<file path="src/rtl/bp_pkg.sv">
// Shared types and helpers for the gshare direction predictor.
// Counters are 2-bit saturating: values 0/1 predict not-taken, 2/3 predict taken.
package bp_pkg;

   typedef logic [1:0] pht_ctr_t;

   localparam pht_ctr_t CTR_SNT = 2'd0;
   localparam pht_ctr_t CTR_WNT = 2'd1;
   localparam pht_ctr_t CTR_WT  = 2'd2;
   localparam pht_ctr_t CTR_ST  = 2'd3;

   function automatic pht_ctr_t sat_update(input pht_ctr_t ctr, input logic taken);
      pht_ctr_t res;
      res = ctr;
      if (taken) begin
         if (ctr != CTR_ST) res = ctr + 2'd1;
      end else begin
         if (ctr != CTR_SNT) res = ctr - 2'd1;
      end
      return res;
   endfunction

endpackage

</file>
<file path="src/rtl/gshare_predictor_ghr_unit.sv">
// Global history register: speculative shift at fetch, repaired from the EX snapshot.
// A mispredict repair outranks the fetch-side shift arriving in the same cycle.
module ghr_unit #(
   parameter int hist_len = 4
) (
   input  logic                clk,
   input  logic                rst,
   input  logic                ex_mispredict,
   input  logic                ex_taken,
   input  logic [hist_len-1:0] ex_ghr,
   input  logic                if_shift,
   input  logic                if_pred_taken,
   output logic [hist_len-1:0] ghr
);

   logic [hist_len-1:0] ghr_next;

   // Cast-truncation drops the oldest bit and covers hist_len = 1 without a slice.
   function automatic logic [hist_len-1:0] shift_in(input logic [hist_len-1:0] h, input logic b);
      return hist_len'({h, b});
   endfunction

   always_comb begin
      ghr_next = ghr;
      if (ex_mispredict) ghr_next = shift_in(ex_ghr, ex_taken);
      else if (if_shift) ghr_next = shift_in(ghr, if_pred_taken);
   end

   always_ff @(posedge clk or negedge rst) begin
      if (!rst) ghr <= '0;
      else      ghr <= ghr_next;
   end

endmodule

</file>
<file path="src/rtl/gshare_predictor.sv">
// Gshare predictor: PHT of 2-bit counters indexed by PC xor global history,
// trained from EX, with BTB handoff signals and saturating perf counters.
module gshare_predictor
   import bp_pkg::*;
#(
   parameter int s_index  = 4,
   parameter int hist_len = 4
) (
   input  logic                clk,
   input  logic                rst,
   input  logic [31:0]         if_pc_in,
   input  logic                if_is_br,
   input  logic                if_stall,
   output logic                if_pred_taken,
   output logic [hist_len-1:0] if_ghr,
   input  logic [31:0]         ex_pc_in,
   input  logic                ex_br_valid,
   input  logic                ex_taken,
   input  logic [31:0]         ex_target,
   input  logic [hist_len-1:0] ex_ghr,
   input  logic                ex_pred_taken,
   output logic                ex_mispredict,
   output logic                update,
   output logic                update_btb,
   output logic                p_tnt,
   output logic [31:0]         br_out,
   output logic [31:0]         br_count,
   output logic [31:0]         mp_count
);

   localparam int num_sets = 2 ** s_index;

   pht_ctr_t            pht [num_sets];
   logic [hist_len-1:0] ghr;
   logic [s_index-1:0]  if_idx;
   logic [s_index-1:0]  ex_idx;
   pht_ctr_t            ex_ctr_next;
   logic                mispredict_raw;
   logic [31:0]         br_count_q;
   logic [31:0]         mp_count_q;
   logic                unused_pc_bits;

   assign if_idx = if_pc_in[s_index+1:2] ^ s_index'(ghr);
   assign ex_idx = ex_pc_in[s_index+1:2] ^ s_index'(ex_ghr);

   assign if_pred_taken = pht[if_idx][1];
   assign if_ghr        = ghr;

   assign mispredict_raw = ex_br_valid & (ex_taken != ex_pred_taken);
   assign ex_ctr_next    = sat_update(pht[ex_idx], ex_taken);

   // EX handoff is combinational but held at zero while reset is asserted.
   assign ex_mispredict = rst & mispredict_raw;
   assign update        = rst & ex_br_valid;
   assign update_btb    = rst & ex_br_valid & ex_taken;
   assign p_tnt         = rst & ex_ctr_next[1];
   assign br_out        = rst ? ex_target : 32'd0;

   assign br_count = br_count_q;
   assign mp_count = mp_count_q;

   assign unused_pc_bits = ^{if_pc_in[31:s_index+2], if_pc_in[1:0],
                             ex_pc_in[31:s_index+2], ex_pc_in[1:0]};

   always_ff @(posedge clk or negedge rst) begin
      if (!rst) begin
         for (int i = 0; i < num_sets; i++) pht[i] <= CTR_WNT;
      end else if (ex_br_valid) begin
         pht[ex_idx] <= ex_ctr_next;
      end
   end

   always_ff @(posedge clk or negedge rst) begin
      if (!rst) begin
         br_count_q <= '0;
         mp_count_q <= '0;
      end else begin
         if (ex_br_valid && (br_count_q != 32'hFFFF_FFFF)) br_count_q <= br_count_q + 32'd1;
         if (mispredict_raw && (mp_count_q != 32'hFFFF_FFFF)) mp_count_q <= mp_count_q + 32'd1;
      end
   end

   ghr_unit #(.hist_len(hist_len)) u_ghr (
      .clk           (clk),
      .rst           (rst),
      .ex_mispredict (mispredict_raw),
      .ex_taken      (ex_taken),
      .ex_ghr        (ex_ghr),
      .if_shift      (if_is_br & ~if_stall),
      .if_pred_taken (if_pred_taken),
      .ghr           (ghr)
   );

endmodule

</file>
<file path="config.mk">
export PLATFORM = ihp-sg13g2
export DESIGN_NAME = gshare_predictor
export DESIGN_NICKNAME = d
export VERILOG_FILES = /design/src/rtl/bp_pkg.sv /design/src/rtl/gshare_predictor_ghr_unit.sv /design/src/rtl/gshare_predictor.sv
export SDC_FILE = /design/constraint.sdc
export NUM_CORES = 1
export LEC_CHECK = 0
export BUFFER_PORTS_ARGS = -buffer_cell sg13g2_buf_4
export CORE_ASPECT_RATIO = 0.5
export CORE_MARGIN = 17
export CORE_UTILIZATION = 55
export DETAILED_ROUTE_END_ITERATION = 8
export PLACE_DENSITY = 0.95
export SLEW_MARGIN = 15
export SYNTH_ARGS = -nofsm -noshare
export SYNTH_HDL_FRONTEND = slang
export SYNTH_SLANG_ARGS = --single-unit
</file>
<file path="constraint.sdc">
create_clock -name clk -period 2.64 [get_ports clk]
set_clock_uncertainty 0.05 [all_clocks]
set_input_delay 0.132 -clock clk [delete_from_list [all_inputs] [get_ports clk]]
set_output_delay 0.132 -clock clk [all_outputs]
set_load 0.05 [all_outputs]
</file>
==> reports/results.tsv, run 1 <==
stage	metric	value	unit
clocking	clk_latency	0.29	ns
synth	synth.avg_cell_area	19.05	um^2
timing	setup_violations	0	
worst_hold_path	min_from	ex_pred_taken	
setup_path	crit_required	2.46	ns
floorplan	taps	0	
finish	n_antenna_cell	0	
timing	relSlewSlack	81.26	%
synth	yosysTopAreaCell	dfrbpq_1	
finish	syn2layout_area_growth	32.72	%
setup_path	cpMaxStageDelayCell	dlygate4sd3_1	
timing	slew_viol_final	0	
worst_hold_path	hold_depth	3	
placed_design	hpwl	16900	um
placed_design	port_buffers	155	
setup_path	r2r_slack	0.80	ns
clocking	clockBufferDepth	2	
timing	hold_viol	0	
timing	max_freq	427.1	MHz
synth	synth_cell_types	33	
synth	seq_area_frac_synth	51.33	%
grt	grt_overflow	0	
setup_path	cp_cell_sequence	dlygate4sd3_1, buf_4, xor2_1, buf_1, buf_1, mux4_1, nand2_1, and4_1, a21oi_2, nor3_2, buf_4	
clocking	cts_tree	done	
worst_hold_path	hold_class	input port to flop	
timing	rsz0062_at_grt	false	
clocking	cts_sinks	100	
power	power_density	420.7	mW/mm^2
floorplan	initial_utilization	56.63	%
drt	drc	0	
grt	grt_max_degree	17	
finish	drive_above_1_share	26.57	%
timing	post-route-period-util	88.69	%
timing	holdWs	0.02245	ns
clocking	cts_resized	0	
clocking	root_buffer	buf_8	
synth	postSynthNetCount	608	
setup_path	crit_path_start_kind	input port	
power	vdd_drop_max	6935	uV
setup_path	end_kind	primary output	
setup_path	worstPathMaxFanout	7	
drt	wl_metal3	7208	um
synth	synthFlopType	dfrbpq_1	
clocking	cts_max_level	4	
synth	yosysWarnings	1	
floorplan	coreArea	0.01685	mm^2
drt	routed_wl	21320	um
drt	wl_metal4	907	um
floorplan	num_rows	24	
drt	dr_total_vias	4483	
outcome	violations	max-fanout violations	
setup_path	timing.rr.start	br_count[23]	
drt	routedWlPerCell	30.46	um
grt	grt_pass1_wl	31920	um
setup_path	r2r-end	br_count[3]	
grt	antenna_found_initial	0	
floorplan	dieArea	0.02801	mm^2
drt	vias_per_cell	6.404	
grt	grtUsageTotal	9.944	%
synth	netlist_top_cells_area	dfrbpq_1, xnor2_1, mux4_1	
drt	drt-metal2-wl	13200	um
setup_path	crit_type	input port to primary output	
synth	synth-seq-cells	100	
run	maxCapViolCount	0	
timing	fin_crit	2.341	ns
finish	fin_util	75.16	%
placed_design	place_congestion	0.4645	
clocking	path_clk_slew	0.03	ns
power	leakagePower	385.2	nW
setup_path	ff2ff_path_depth	6	
drt	ant_nets	0	
timing	drv_fanout	1	
floorplan	die_h	127.1	um
floorplan	die_w	220.3	um
finish	fillerInstances	649	
timing	fin_setup_tns	0	ns
synth	syn_area	0.009544	mm^2
drt	dr.first_iter.drc_count	385	
synth	synthCells	501	
synth	yosysTopAreaCellShare	51.33	%
setup_path	arrival	2.16	ns
drt	first_pass_iters	4	
grt	grt_pass1_vias	4381	
worst_hold_path	min_to	u_ghr.ghr[0]	
finish	final_nets	797	
setup_path	max_stage_delay	0.35	ns
clocking	cts_buffers	17	
outcome	outcome	finished, violations left	
floorplan	io_pins	212	
timing	worst_slew_pin_slew	0.4699	ns
sequential cells by signal, summed over array words and instances (netlist names):
| register | cells |
|---|---|
| br_count | 32 |
| mp_count | 32 |
| pht | 32 |
| u_ghr.ghr | 4 |
metrics by stage:
stage               power, W  area [um^2]  cells  setup WS [ns]
floorplan           0.003521         9544    501         0.9382
global placement    0.003864        11770    666         0.6833
detailed placement  0.003935        11770    666         0.5865
CTS                 0.005329        12670    700         0.3125
global route        0.005500        12670    700         0.1980
finish              0.005329        12670    700         0.2986
where the power goes:
group	internal, W	switching (W)
sequential	0.00252	0.000213
clock	0.000920	0.000456
combinational	0.000522	0.000697
total	0.00396	0.00137
placed cells by master (no fill, tap or decap), types with 2 or more instances in the layout:
cell	instances
nand4_1	16
mux4_1	13
and2_1	39
and3_1	2
buf_16	16
nand2b_2	2
a21oi_2	2
nand3_1	23
xor2_1	30
mux2_1	17
nor4_2	4
buf_1	36
nor3_2	3
xnor2_1	42
o21ai_1	53
and4_1	8
a21oi_1	6
nor4_1	5
dlygate4sd3_1	5
a22oi_1	3
nand2b_1	3
nor3_1	11
nand2_1	31
nor2_1	32
buf_4	155
nor2b_1	6
inv_1	28
or2_1	2
dfrbpq_1	100
logic make-up (layout without fill, tap and decap cells):
logic type	after synthesis	after routing	share of synthesized area, %
simple gates	191	191	18.92
flops	100	100	51.33
xor+xnor	72	72	10.95
compound gates	65	65	6.387
buf+inv	43	242	3.992
mux	30	30	8.422
metal layers:
metal   GRT usage [%]  up-vias  part of all wire [%]
Metal1              -     2214                     -
Metal2          29.34     2118                    62
Metal3          12.23      151                    34
Metal4         0.5039        0                   4.3
Metal5              0        -                     0
repair_timing:
| item | CTS | global route |
|---|---|---|
| hold buffers | 5 | 0 |
| setup buffers | 0 | 0 |
| hold endpoints to repair | 5 | 0 |
worst max-delay path, delay by kind of cell:
family | cells | cell delay (ns)
AO/OA/AOI/OAI | 1 | 0.16
multiplexers | 1 | 0.20
buffers and inverters | 5 | 1.08
AND/OR/NAND/NOR | 3 | 0.48
XOR/XNOR | 1 | 0.09
how the worst max path moves through the flow:
stage / from / to / slack, ns
after detailed placement: ex_ghr[0] / pht[7] / 0.59
after floorplan: u_ghr.ghr[0] / u_ghr.ghr[0] / 0.94
after global placement: ex_ghr[0] / pht[31] / 0.68
final: ex_ghr[0] / p_tnt / 0.30
after CTS: ex_ghr[0] / p_tnt / 0.31
after global routing: ex_ghr[0] / p_tnt / 0.20
Yosys cell counts (all sizes together) (2+ instances only):
library cell and instances:
o21ai 53, dfrbpq 100, mux2 17, xnor2 42, and2 39, nor2 32, or2 2, a22oi 3
nand2b 5, nor3 14, mux4 13, and3 3, buf 27, inv 16, xor2 30, a21oi 8
nand4 16, nand3 23, and4 8, nor4 9, nand2 32, nor2b 6
layout make-up:
type	count	area [um^2]	share of cell area (%)
inverters	16	87.09	0.6876
clock inverters	12	65.32	0.5157
multi-input cells	358	4264	33.66
clock buffers	17	749.3	5.916
repair buffers	197	2602	20.54
flip-flops and latches	100	4899	38.68
Power figures use the tool's default switching activity.
==> inputs of run 2 (changes only) <==
--- a/config.mk
+++ b/config.mk
@@ -7,3 +7,3 @@
 export LEC_CHECK = 0
-export BUFFER_PORTS_ARGS = -buffer_cell sg13g2_buf_4
+export BUFFER_PORTS_ARGS = -buffer_cell sg13g2_buf_2
 export CORE_ASPECT_RATIO = 0.5
==> constraint.sdc (replaced) <==
create_clock -name clk -period 2.64 [get_ports clk]
set_clock_uncertainty 0.05 [all_clocks]
set_input_delay 0.528 -clock clk [delete_from_list [all_inputs] [get_ports clk]]
set_output_delay 0.528 -clock clk [all_outputs]
set_load 0.05 [all_outputs]
==> reports/results.tsv, run 2 (synthesis gave the netlist of run 1 again) <==
stage	metric	value	unit
setup_path	cpMaxStageDelayCell	xor2_1	
drt	vias_per_cell	6.492	
floorplan	die_h	127.1	um
timing	slew_viol_final	0	
setup_path	cp_top_family	simple AND/OR/NAND/NOR gates	
finish	n_antenna_cell	0	
timing	relSlewSlack	83.91	%
run	maxCapViolCount	0	
floorplan	initial_utilization	56.63	%
grt	grtUsageTotal	9.709	%
clocking	cts_tree	done	
finish	final_common_cell	buf_2	
setup_path	crit_type	input port to primary output	
clocking	clk_latency	0.29	ns
grt	grt_pass1_vias	4372	
placed_design	hpwl	15970	um
setup_path	r2r-end	mp_count[17]	
placed_design	place_congestion	0.4618	
clocking	clockBufferDepth	2	
timing	post-route-period-util	91.36	%
floorplan	taps	0	
setup_path	startpoint	ex_ghr[1]	
clocking	ctsHoldBuffers	0	
placed_design	port_buffers	155	
drt	dr_total_vias	4538	
drt	dr.first_iter.drc_count	518	
floorplan	io_pins	212	
floorplan	num_rows	24	
timing	rsz0062_at_grt	false	
finish	syn2layout_area_growth	23.50	%
setup_path	worstPathMaxFanout	7	
setup_path	cp_common_cell	buf_2	
floorplan	coreArea	0.01685	mm^2
grt	antenna_found_initial	0	
finish	most-common-layout-cells	buf_2, dfrbpq_1, o21ai_1	
drt	ant_nets	0	
clocking	cts_buffers	17	
power	power_density	443.5	mW/mm^2
timing	fin_crit	2.412	ns
grt	busiest_layer	Metal2	
grt	grt_overflow	0	
setup_path	end_kind	primary output	
clocking	root_buffer	buf_8	
grt	use_metal4	0.08127	%
power	leakagePower	409.7	nW
outcome	violations	max-fanout violations	
timing	worst_slew_pin_slew	0.4035	ns
clocking	path_clk_slew	0.03	ns
setup_path	cp.depth	8	
drt	drc	0	
placed_design	place_area	0.01093	mm^2
finish	final_area	0.01179	mm^2
finish	final_nets	796	
floorplan	dieArea	0.02801	mm^2
finish	fin_util	69.94	%
setup_path	crit_required	2.06	ns
setup_path	r2r_slack	0.73	ns
setup_path	arrival	1.83	ns
setup_path	max_stage_delay	0.34	ns
timing	fin_setup_tns	0	ns
timing	setup_violations	0	
finish	drive_above_1_share	26.75	%
grt	grt_max_degree	17	
setup_path	timing.rr.start	mp_count[20]	
worst_hold_path	hold_depth	1	
grt	grt_use_metal3	12.11	%
floorplan	die_w	220.3	um
clocking	cts_sinks	100	
timing	max_freq	414.6	MHz
grt	grt_pass1_wl	31290	um
setup_path	crit_path_start_kind	input port	
timing	hold_viol	0	
outcome	outcome	finished, violations left	
drt	first_pass_iters	4	
setup_path	crit_buf_inv	2	
timing	drv_fanout	1	
power	vdd_drop_max	3946	uV
worst_hold_path	hold_class	flop to flop	
setup_path	crit_end	p_tnt	
drt	routedWlPerCell	29.72	um
setup_path	cp_cell_sequence	buf_2, xor2_1, mux4_1, a22oi_1, nand2_2, nor2_1, nor3_2, buf_2	
setup_path	ff2ff_path_depth	6	
clocking	cts_max_level	4	
grt	grtUsagemetal2	28.84	%
drt	routed_wl	20780	um
==> run 2: cell count changes in the layout (fill, tap and decap cells not counted) <==
cell | before | now
dlygate4sd3_1 | 5 | 0
buf_2 | 1 | 156
buf_8 | 1 | 2
buf_4 | 155 | 0
buf_1 | 36 | 39
==> run 2: worst reg2reg max path: cells and delay by family (launching register included) <==
kind | cells | stage delay (ns)
and+or+nand+nor | 5 | 1.40
xor gates and xnor gates | 1 | 0.10
DFF | 1 | 0.24
==> run 2: worst min-delay path by stage <==
stage                      start      endpoint  slack [ns]
finish              br_count[10]  br_count[10]        0.24
global route        mp_count[26]  mp_count[26]        0.26
CTS                 br_count[10]  br_count[10]        0.24
detailed placement  mp_count[19]  mp_count[19]        0.23
global placement    mp_count[19]  mp_count[19]        0.23
floorplan                pht[13]       pht[13]        0.23
==> run 2: what timing repair did <==
item                                    CTS  global route
endpoints found under the setup margin    0             1
resized for setup                         0             0
setup buffers                             0             3
==> run 2: per-layer routing <==
metal	vias to the layer above	wire, um	share of wire, %
Metal1	2210	-	-
Metal2	2170	12660	61
Metal3	158	7174	35
Metal4	0	940	4.5
Metal5	-	0	0
==> run 2: final cells by class <==
type                            count  area, um^2
Fill cell                         722        5066
Sequential cell                   100        4899
Multi-Input combinational cell    358        4264
Timing Repair Buffer              196        1722
Clock buffer                       17       749.3
Inverter                           16       87.09
Clock inverter                     12       65.32
==> run 2: per-stage QoR <==
| step | total power, W | instances | hold WS [ns] | setup slack, ns |
|---|---|---|---|---|
| final | 0.005227 | 699 | 0.2402 | 0.2280 |
| after floorplan | 0.003521 | 501 | 0.2291 | 0.1896 |
| after global placement | 0.003778 | 667 | 0.2278 | 0.06130 |
| after detailed placement | 0.003838 | 667 | 0.2331 | 0.03374 |
| after CTS | 0.005234 | 696 | 0.2441 | 0.02892 |
| after global routing | 0.005406 | 699 | 0.2554 | 0.1168 |
==> run 2: where the power goes <==
group	switching (W)	internal [W]	total [W]
sequential	0.000202	0.00252	0.00272
combinational	0.000687	0.000440	0.00113
clock	0.000457	0.000920	0.00138
total	0.00135	0.00388	0.00523
